## src/rtl/sync_fifo_param.sv

```systemverilog
// Parametrised single-clock FIFO with programmable almost-full/almost-empty
// thresholds, occupancy count, status pulses and optional first-word-fall-through reads.
module sync_fifo_param #(
    parameter int DATA_WIDTH = 16,
    parameter int DEPTH      = 8,
    parameter int AF_LEVEL   = DEPTH - 1,
    parameter int AE_LEVEL   = 1,
    parameter int FWFT       = 0
) (
    input  logic                         clk,
    input  logic                         rst,
    input  logic                         wr_en,
    input  logic [DATA_WIDTH-1:0]        data_in,
    input  logic                         rd_en,
    output logic [DATA_WIDTH-1:0]        data_out,
    output logic                         valid,
    output logic [$clog2(DEPTH+1)-1:0]   count,
    output logic                         full,
    output logic                         empty,
    output logic                         almost_full,
    output logic                         almost_empty,
    output logic                         wr_ack,
    output logic                         overflow,
    output logic                         underflow
);
    localparam int CW = $clog2(DEPTH + 1);
    localparam int PW = $clog2(DEPTH);
    localparam logic [PW-1:0] LAST_PTR = PW'(DEPTH - 1);
    localparam logic [CW-1:0] FULL_CNT = CW'(DEPTH);
    localparam logic [CW-1:0] AF_CNT   = CW'(AF_LEVEL);
    localparam logic [CW-1:0] AE_CNT   = CW'(AE_LEVEL);

    logic [DATA_WIDTH-1:0] mem [DEPTH];
    logic [PW-1:0] wr_ptr_reg, wr_ptr_next;
    logic [PW-1:0] rd_ptr_reg, rd_ptr_next;
    logic [CW-1:0] count_reg, count_next;
    logic          wr_ack_reg, overflow_reg, underflow_reg;
    logic          rd_accept, wr_accept;

    // Flags decode the registered count only, so inputs never reach them.
    assign count        = count_reg;
    assign full         = (count_reg == FULL_CNT);
    assign empty        = (count_reg == '0);
    assign almost_full  = (count_reg >= AF_CNT);
    assign almost_empty = (count_reg <= AE_CNT);
    assign wr_ack       = wr_ack_reg;
    assign overflow     = overflow_reg;
    assign underflow    = underflow_reg;

    always_comb begin
        rd_accept   = rd_en && !empty;
        // A full FIFO still takes a write when a read frees a slot in the same cycle.
        wr_accept   = wr_en && (!full || rd_accept);
        wr_ptr_next = wr_ptr_reg;
        rd_ptr_next = rd_ptr_reg;
        count_next  = count_reg;
        if (wr_accept) begin
            wr_ptr_next = (wr_ptr_reg == LAST_PTR) ? '0 : wr_ptr_reg + PW'(1);
        end
        if (rd_accept) begin
            rd_ptr_next = (rd_ptr_reg == LAST_PTR) ? '0 : rd_ptr_reg + PW'(1);
        end
        if (wr_accept && !rd_accept) begin
            count_next = count_reg + CW'(1);
        end else if (rd_accept && !wr_accept) begin
            count_next = count_reg - CW'(1);
        end
    end

    always_ff @(posedge clk) begin
        if (rst) begin
            wr_ptr_reg    <= '0;
            rd_ptr_reg    <= '0;
            count_reg     <= '0;
            wr_ack_reg    <= 1'b0;
            overflow_reg  <= 1'b0;
            underflow_reg <= 1'b0;
        end else begin
            wr_ptr_reg    <= wr_ptr_next;
            rd_ptr_reg    <= rd_ptr_next;
            count_reg     <= count_next;
            wr_ack_reg    <= wr_accept;
            overflow_reg  <= wr_en && !wr_accept;
            underflow_reg <= rd_en && !rd_accept;
        end
    end

    // Storage is never cleared; reset only drops the same-cycle write.
    always_ff @(posedge clk) begin
        if (wr_accept && !rst) begin
            mem[wr_ptr_reg] <= data_in;
        end
    end

    generate
        if (FWFT != 0) begin : g_fwft
            assign data_out = mem[rd_ptr_reg];
            assign valid    = !empty;
        end else begin : g_std
            logic [DATA_WIDTH-1:0] data_out_reg;
            logic                  valid_reg;

            // Read-first on a full simultaneous read/write: the old word is returned.
            always_ff @(posedge clk) begin
                if (rst) begin
                    data_out_reg <= '0;
                    valid_reg    <= 1'b0;
                end else begin
                    valid_reg <= rd_accept;
                    if (rd_accept) begin
                        data_out_reg <= mem[rd_ptr_reg];
                    end
                end
            end

            assign data_out = data_out_reg;
            assign valid    = valid_reg;
        end
    endgenerate
endmodule

```

## config.mk

```make
export PLATFORM = asap7
export DESIGN_NAME = sync_fifo_param
export DESIGN_NICKNAME = d
export VERILOG_FILES = /design/src/rtl/sync_fifo_param.sv
export SDC_FILE = /design/constraint.sdc
export NUM_CORES = 1
export LEC_CHECK = 0
export ABC_AREA = 1
export BUFFER_PORTS_ARGS = -buffer_cell BUFx2_ASAP7_75t_R
export CAP_MARGIN = 15
export CORE_ASPECT_RATIO = 0.7
export CORE_UTILIZATION = 65
export CORNER = WC
export CTS_CLUSTER_SIZE = 8
export DETAILED_ROUTE_END_ITERATION = 10
export PLACE_DENSITY = 0.87
export SETUP_SLACK_MARGIN = 5.0
export SLEW_MARGIN = 15
export SYNTH_ARGS = -nofsm -noshare
export SYNTH_HDL_FRONTEND = slang
export SYNTH_SLANG_ARGS = --single-unit
export TNS_END_PERCENT = 1
```

## constraint.sdc

```tcl
# times in ps, capacitances in fF
create_clock -name clk -period 870 [get_ports clk]
set_input_delay 87 -clock clk [delete_from_list [all_inputs] [get_ports clk]]
set_output_delay 87 -clock clk [all_outputs]
set_load 1 [all_outputs]
```

==> impl_metrics.py, run 1 <==
metrics = {
    "clock_network": {
        "cts_setup_buffers": 0,
        "path_clk_slew_ps": 27,
        "cts_buffer_depth": 2,
        "cts_tree": "done",
        "cts_buffers": 17,
        "cts_sinks": 158,
        "holdBufCountCts": 1,
        "clk_latency_ps": 128,
        "ctsResizeCount": 0,
        "root_buffer": "BUFx4",
        "htreeDepth": 4,
    },
    "hold_path": {
        "hold_depth": 2,
        "whs_endpoint": "data_out[12]$_SDFFE_PP0P_",
        "hp-start": "rst",
        "hp-class": "input pin to flop",
    },
    "worst_setup_path": {
        "cp_max_fo": 35,
        "ff2ff_path_depth": 7,
        "cp_cell_sequence": "AND2x4, NAND2x1, OAI21x1, NOR2x2, BUFx2, NAND3x1, NAND2x2",
        "arrival_ps": 736,
        "cp.required_ps": 970,
        "rrSetupSlack_ps": 234,
        "start_kind": "flop",
        "critPathMaxStageDelay_ps": 164,
        "worst_setup_path_end_kind": "flop",
        "reg2reg_to": "mem[7][8]$_DFFE_PP_",
        "critical_path.slowest_cell": "BUFx2",
        "path_delay_family": "simple AND/OR/NAND/NOR gates",
        "critPathBufInv": 1,
        "setup.worst_path.class": "flop to flop",
        "r2r_start": "count[0]$_SDFFE_PP0P_",
    },
    "global_routing": {
        "track_usage_pct": 11.69,
        "grt_pass1_wl_um": 3873,
        "grt_max_degree": 38,
        "grt_pass1_vias": 7447,
        "overflow": 0,
    },
    "placed_design": {
        "gp_congestion": 0.5914,
        "dpl.hpwl_um": 1619,
        "place_ws_ps": 252.1,
        "dp.cells": 1098,
        "io_buffer_count": 47,
    },
    "floorplanning": {
        "core-area_um2": 202.7,
        "io-pin-count": 48,
        "start_util_pct": 65.64,
        "rows": 44,
        "dieArea_um2": 266.8,
        "die-height_um": 13.97,
        "die_x_um": 19.10,
    },
    "logic_synthesis": {
        "synth_top_area_share_pct": 34.63,
        "ys_ff_latch": 158,
        "netlist_instances": 1027,
        "yosys_most_used_dff": "DFFHQNx1",
        "syn_nets": 1047,
        "synthArstFlopShare_pct": 0,
        "synth.avg_cell_area_um2": 0.1296,
        "synth_cell_types": 28,
        "synth_largest_area_cell": "DFFHQNx1",
        "synthTopCellsByArea": "DFFHQNx1, NAND2x1, NAND2x2",
        "synth_warnings": 1,
        "seq_area_frac_synth_pct": 34.63,
        "syn-cell-area_um2": 133.1,
    },
    "power_and_ir_drop": {
        "ir_worst_vdd_v": 0.001332,
        "leakage_nw": 1610,
        "powerDensity_nw_per_um2": 3935,
    },
    "final_layout": {
        "nets": 1054,
        "multi_input_area_um2": 71.46,
        "drive_gt1_share_pct": 22.16,
        "largest_reg_flops": 128,
        "fin_util_pct": 68.17,
        "final_cell_count_no_fill": 1135,
        "regArea_um2": 46.10,
        "diodes": 0,
        "fill_cells": 971,
        "area_growth_pct": 3.868,
    },
    "timing": {
        "hold_slack_ps": 4.735,
        "final_max_slew_viol_count": 0,
        "skew_ps": 10.02,
        "tns_ps": 0,
        "rsz0062_at_grt": "false",
        "setup-violations-final": 0,
        "timing.final.ws_setup_ps": 233.7,
        "fmax_ghz": 1.572,
        "slew_headroom_pct": 17.69,
        "post-route-period-util_pct": 73.14,
        "tightestPinTransition_ps": 263.4,
        "min_period_ps": 636.3,
        "finalHoldViolCount": 0,
    },
    "route": {
        "routed_wl_um": 2455,
        "vias": 8130,
        "drtIter0Drc": 185,
        "drtAntennaViolNets": 0,
        "wl_per_cell_um": 2.163,
        "via_per_inst": 7.163,
        "route.detailed.drc": 0,
        "dr.pass1.iters": 4,
    },
    "outcome": {
        "status": "complete, no violations",
    },
    "flow_run": {
        "drv_cap": 0,
    },
}
through the flow:
stage	total power [mW]	area, um2
floorplan	0.3584	133.1
global placement	0.3679	131.0
detailed placement	0.3703	131.0
CTS	0.5435	137.3
global route	0.5574	138.2
finish	0.5438	138.2
final cells by class:
| class | count | area share, % |
|---|---|---|
| sequential | 158 | 33.36 |
| multi-input combinational | 649 | 51.70 |
| clock buffer | 28 | 4.262 |
| tap | 88 | 1.857 |
| timing repair buffer | 68 | 4.030 |
| inverter | 140 | 4.557 |
| clock inverter | 4 | 0.2321 |
worst max-delay path by stage:
stage / from / slack (ps) / endpoint / cells past startpoint
final: count[0]$_SDFFE_PP0P_ / 234 / mem[7][8]$_DFFE_PP_ / 7
after global routing: count[0]$_SDFFE_PP0P_ / 218 / mem[7][8]$_DFFE_PP_ / 7
after CTS: count[0]$_SDFFE_PP0P_ / 241 / mem[7][8]$_DFFE_PP_ / 7
after detailed placement: count[0]$_SDFFE_PP0P_ / 252 / mem[7][11]$_DFFE_PP_ / 7
after global placement: count[0]$_SDFFE_PP0P_ / 255 / mem[7][11]$_DFFE_PP_ / 7
after floorplan: count[2]$_SDFFE_PP0P_ / 427 / mem[1][10]$_DFFE_PP_ / 9
cell usage in the layout (no fill, tap or decap):
| master | instances |
|---|---|
| BUFx12 | 2 |
| AND2x4 | 1 |
| AOI22x1 | 32 |
| INVx1 | 135 |
| AND4x1 | 2 |
| NAND2x2 | 117 |
| INVx5 | 2 |
| DFFHQNx1 | 157 |
| NOR3x1 | 3 |
| NAND3x1 | 21 |
| BUFx24 | 4 |
| INVx2 | 3 |
| NOR2x1 | 10 |
| AOI21x1 | 82 |
| AND3x1 | 18 |
| XOR2x2 | 3 |
| BUFx3 | 2 |
| BUFx2 | 65 |
| AND2x2 | 2 |
| BUFx10 | 19 |
| AO21x1 | 50 |
| INVx3 | 3 |
| BUFx4f | 3 |
| OAI21x1 | 43 |
| NOR2x2 | 3 |
| DFFHQNx3 | 1 |
| OR3x1 | 1 |
| INVx6 | 1 |
| NAND2x1 | 260 |
| AOI221x1 | 1 |
| BUFx4 | 1 |
metal layers:
layer | routed length, um | track usage (%) | vias to the layer above
M5 | 32 | 2.000 | 0
M6 | 0 | 0 | 0
M2 | 957 | 29.11 | 4423
M7 | 0 | 0 | -
M1 | - | - | 3175
M3 | 1142 | 22.27 | 488
M4 | 322 | 3.367 | 44
Yosys cell counts (9+ instances only):
library cell and n:
AOI21x1 82, NAND2x1 260, BUFx3 16, DFFHQNx1 158, OAI21x1 43, AOI22x1 32, INVx1 137, NAND3x1 21
AO21x1 50, BUFx2 40, NAND2x2 117, BUFx12f 13, BUFx6f 9, AND3x1 18, NOR2x1 10
cells by family (layout without fill, tap and decap cells):
family                 after synthesis  in the layout  share of synthesized area [%]
flip-flops                         158            158                          34.63
buffers and inverters              220            240                          11.67
XOR/XNOR                             3              3                         0.3616
AND/OR/NAND/NOR                    438            438                          35.44
AO/OA/AOI/OAI                      208            208                          17.90
power by group:
| part | internal (mW) | switching [mW] | total (mW) |
|---|---|---|---|
| sequential | 0.215 | 0.0140 | 0.229 |
| combinational | 0.0559 | 0.0799 | 0.137 |
| clock | 0.112 | 0.0656 | 0.178 |
| total | 0.383 | 0.159 | 0.544 |
No activity file was read; power rests on OpenSTA's default activity.
==> run 2, diff against run 1 <==
Settings changed: CORE_UTILIZATION 65 to 62, PLACE_DENSITY 0.87 to 0.83.
Clock period 870 ps to 610 ps, I/O delays scaled along.
==> run 2 against run 1 <==
Sequential share of layout area fell by 0.62 points; register-to-register slack lost 140 ps; global-route usage down 0.52 points; hold slack got worse by 0.72 ps; sequential power rose by 41%; non-clock buffer count is 35 higher.
==> impl_metrics.py, run 2 (synthesis results as in run 1) <==
metrics = {
    "outcome": {
        "status": "complete, no violations",
    },
    "timing": {
        "min_period_ps": 521.2,
        "post-route-period-util_pct": 85.45,
        "tns_ps": 0,
        "hold_slack_ps": 4.012,
        "slew_headroom_pct": 30.08,
        "finalHoldViolCount": 0,
        "setup-violations-final": 0,
        "final_max_slew_viol_count": 0,
        "skew_ps": 8.309,
        "fmax_ghz": 1.919,
        "rsz0062_at_grt": "false",
        "tightestPinTransition_ps": 223.7,
    },
    "clock_network": {
        "clk_latency_ps": 126,
        "root_buffer": "BUFx4",
        "holdBufCountCts": 21,
        "ctsResizeCount": 0,
        "cts_sinks": 158,
        "htreeDepth": 4,
        "cts_buffers": 17,
        "cts_buffer_depth": 2,
        "cts_tree": "done",
        "cts_setup_buffers": 0,
        "path_clk_slew_ps": 25,
    },
    "global_routing": {
        "grt_max_degree": 58,
        "track_usage_pct": 11.17,
        "overflow": 0,
        "grt_pass1_wl_um": 3923,
        "grt_pass1_vias": 7603,
    },
    "worst_setup_path": {
        "arrival_ps": 623,
        "cp.required_ps": 712,
        "start_kind": "flop",
        "setup.worst_path.class": "flop to flop",
        "worst_setup_path_end_kind": "flop",
        "cp_max_fo": 24,
    },
    "placed_design": {
        "io_buffer_count": 47,
        "gp_congestion": 0.5755,
        "dpl.hpwl_um": 1671,
    },
    "final_layout": {
        "final_common_cell": "NAND2x1",
        "area_growth_pct": 5.840,
        "drive_gt1_share_pct": 24.68,
        "fill_cells": 1040,
        "final_cell_mix": "NAND2x1, DFFHQNx1, INVx1",
        "nets": 1089,
        "largest_reg_flops": 128,
        "diodes": 0,
    },
    "floorplanning": {
        "core-area_um2": 211.9,
        "start_util_pct": 62.79,
        "die-height_um": 14.26,
        "dieArea_um2": 278.1,
        "io-pin-count": 48,
        "rows": 45,
        "die_x_um": 19.51,
    },
    "route": {
        "drtIter0Drc": 138,
        "drtAntennaViolNets": 0,
        "wl_per_cell_um": 2.108,
        "via_per_inst": 7.130,
        "route.detailed.drc": 0,
        "dr.pass1.iters": 3,
        "routed_wl_um": 2471,
        "vias": 8356,
    },
    "flow_run": {
        "drv_cap": 0,
    },
    "hold_path": {
        "hp-class": "input pin to flop",
    },
    "power_and_ir_drop": {
        "powerDensity_nw_per_um2": 5570,
        "leakage_nw": 1662,
        "ir_worst_vdd_v": 0.002258,
    },
}
## run 2: area by class of cell
type,instances,area (um2),area share [%]
inverters,140,6.299,4.473
clock buffers,25,5.803,4.121
repair buffers,103,7.917,5.622
clock inverters,7,0.6269,0.4452
flip-flops and latches,158,46.10,32.74
well taps,90,2.624,1.864
multi-input cells,649,71.46,50.74
## run 2: per-stage QoR
step | power (mW) | setup WS [ps] | instance area (um2) | util (%) | std cells
6_report | 0.7845 | 88.78 | 140.8 | 66.45 | 1172
4_1_cts | 0.7851 | 88.93 | 140.8 | 66.45 | 1172
2_1_floorplan | 0.5105 | 166.8 | 133.1 | - | 1027
3_5_place_dp | 0.5282 | 94.16 | 132.9 | 62.70 | 1119
3_3_place_gp | 0.5249 | 101.3 | 132.9 | 62.70 | 1119
5_1_grt | 0.8046 | 65.49 | 140.8 | 66.45 | 1172
## run 2: path summary, 6_finish.rpt
path	startpoint	endpoint	slack (ps)	depth (start not counted)
setup / recovery	count[0]$_SDFFE_PP0P_	mem[7][12]$_DFFE_PP_	89	7
hold reg to reg	mem[5][1]$_DFFE_PP_	mem[5][1]$_DFFE_PP_	96	2
setup reg to reg	count[0]$_SDFFE_PP0P_	mem[7][12]$_DFFE_PP_	89	7
hold / removal	rst	rd_ptr_reg[1]$_SDFFE_PP0P_	4	3
## run 2: power by group
| part | switching, mW | internal (mW) |
|---|---|---|
| sequential | 0.0157 | 0.306 |
| combinational | 0.118 | 0.0810 |
| clock | 0.0983 | 0.164 |
| total | 0.232 | 0.551 |
## run 2: critical path: stages (launching register included)
cell	delay [ps]
DFFHQNx1	123
AND2x4	55
NAND2x1	21
OAI21x1	32
NOR2x2	67
BUFx2	114
NAND3x1	41
NAND2x2	27
## run 2: routing by layer
| metal | GRT usage [%] | vias to the layer above | wire length [um] |
|---|---|---|---|
| M1 | - | 3245 | - |
| M2 | 29.31 | 4549 | 1004 |
| M3 | 20.24 | 515 | 1111 |
| M4 | 2.953 | 47 | 318 |
| M5 | 2.065 | 0 | 37 |
| M6 | 0 | 0 | 0 |
| M7 | 0 | - | 0 |
==> run 3, diff against run 2 <==
Settings changed: PLACE_DENSITY 0.83 to 0.86.
==> run 3 against run 2 <==
Combinational power hardly changed; wire length shrank 1.3%; hold slack better by 1.4 ps; first-iteration DRC count increased by 38%; clock skew up 0.10 ps; sequential share of layout area grew 0.29 points; largest power group unchanged.
==> impl_metrics.py, run 3 (synthesis results as in run 1) <==
metrics = {
    "floorplanning": {
        "io-pin-count": 48,
        "die_x_um": 19.51,
        "rows": 45,
        "die-height_um": 14.26,
        "dieArea_um2": 278.1,
        "core-area_um2": 211.9,
        "start_util_pct": 62.79,
    },
    "worst_setup_path": {
        "arrival_ps": 643,
        "cpMostUsedCell": "NOR2x2",
        "setup.worst_path.class": "flop to flop",
        "critPathMaxStageDelay_ps": 120,
        "start_kind": "flop",
        "worst_setup_path_end_kind": "flop",
        "cp_max_fo": 52,
        "critical_path.slowest_cell": "DFFHQNx1",
        "cp.required_ps": 712,
        "cp_cell_sequence": "INVx5, NOR2x2, NAND2x1, OAI21x1, NOR2x2, BUFx6f, BUFx2, AO21x1, NAND2x2",
    },
    "final_layout": {
        "fill_cells": 1065,
        "multi_input_area_um2": 71.46,
        "nets": 1091,
        "area_growth_pct": 4.920,
        "drive_gt1_share_pct": 24.75,
        "regArea_um2": 46.10,
        "diodes": 0,
        "final_cell_mix": "NAND2x1, DFFHQNx1, INVx1",
        "final_common_cell": "NAND2x1",
        "largest_reg_flops": 128,
    },
    "global_routing": {
        "grt_max_degree": 53,
        "grt_pass1_wl_um": 3870,
        "overflow": 0,
        "grt_pass1_vias": 7518,
        "track_usage_pct": 10.98,
    },
    "clock_network": {
        "cts_sinks": 158,
        "path_clk_slew_ps": 25,
        "clk_latency_ps": 126,
        "cts_buffer_depth": 2,
        "ctsResizeCount": 0,
        "cts_buffers": 17,
        "cts_setup_buffers": 0,
        "cts_tree": "done",
        "holdBufCountCts": 20,
        "root_buffer": "BUFx4",
        "htreeDepth": 4,
    },
    "route": {
        "dr.pass1.iters": 4,
        "drtAntennaViolNets": 0,
        "via_per_inst": 7.060,
        "wl_per_cell_um": 2.079,
        "drtIter0Drc": 191,
        "route.detailed.drc": 0,
        "vias": 8281,
        "routed_wl_um": 2439,
    },
    "timing": {
        "tightestPinTransition_ps": 252.5,
        "skew_ps": 8.412,
        "post-route-period-util_pct": 88.73,
        "setup-violations-final": 0,
        "fmax_ghz": 1.848,
        "rsz0062_at_grt": "false",
        "tns_ps": 0,
        "slew_headroom_pct": 21.08,
        "final_max_slew_viol_count": 0,
        "min_period_ps": 541.2,
        "finalHoldViolCount": 0,
    },
    "power_and_ir_drop": {
        "power_mw": 0.7394,
        "leakage_nw": 1631,
        "ir_worst_vdd_v": 0.001989,
        "powerDensity_nw_per_um2": 5296,
    },
    "placed_design": {
        "dpl.hpwl_um": 1649,
        "gp_congestion": 0.5779,
        "io_buffer_count": 47,
    },
    "outcome": {
        "status": "complete, no violations",
    },
    "flow_run": {
        "drv_cap": 0,
    },
    "hold_path": {
        "hp-class": "input pin to flop",
    },
}
## run 3: cell types whose count changed in the layout (fill, tap and decap cells not counted), moves of 2 or more
cell	change
BUFx2	+7
BUFx24	-3
INVx5	-2
BUFx3	-3
INVx3	+3
## run 3: final cells by class
type	instances	share of cell area, %
Clock buffer	23	3.175
Clock inverter	8	0.4595
Tap cell	90	1.880
Sequential cell	158	33.02
Multi-Input combinational cell	649	51.19
Timing Repair Buffer	105	5.765
Inverter	140	4.512
## run 3: where the power goes
| part | total [mW] | internal [mW] | switching [mW] | leakage (nW) |
|---|---|---|---|---|
| combinational | 0.202 | 0.0816 | 0.119 | 1080 |
| sequential | 0.322 | 0.306 | 0.0150 | 454 |
| clock | 0.216 | 0.122 | 0.0931 | 101 |
## run 3: through the flow
step / hold WS (ps) / util (%) / worst slack, ps / instance area, um2 / cells
final: 5.397 / 65.88 / 68.75 / 139.6 / 1173
after global routing: 0.1122 / 65.88 / 53.06 / 139.6 / 1173
after CTS: 3.119 / 65.88 / 77.04 / 139.6 / 1173
after detailed placement: 95.06 / 62.79 / 75.14 / 133.1 / 1122
after global placement: 95.20 / 62.79 / 83.78 / 133.1 / 1122
after floorplan: 64.91 / - / 166.8 / 133.1 / 1027
## run 3: final timing paths
kind                                            start                   endpoint  slack, ps  cells after the start
worst max-delay path            count[2]$_SDFFE_PP0P_        mem[4][7]$_DFFE_PP_         69                      9
worst min-delay path                              rst  data_out[11]$_SDFFE_PP0P_          5                      3
worst min register to register   mem[5][15]$_DFFE_PP_       mem[5][15]$_DFFE_PP_         96                      2
worst max register to register  count[2]$_SDFFE_PP0P_        mem[4][7]$_DFFE_PP_         69                      9
## run 3: layer usage
metal  up-vias  GRT usage, %  wire [um]
M5           2         2.123         34
M2        4501         28.27        982
M1        3248             -          -
M7           -             0          0
M6           0             0          3
M3         491         20.55       1125
M4          39         2.591        292
## run 3: worst max-delay path, delay by kind of cell, from the launching register on
kind	cells	cell delay, ps
simple gates	4	115
buf+inv	3	180
compound gates	2	87
flops	1	120
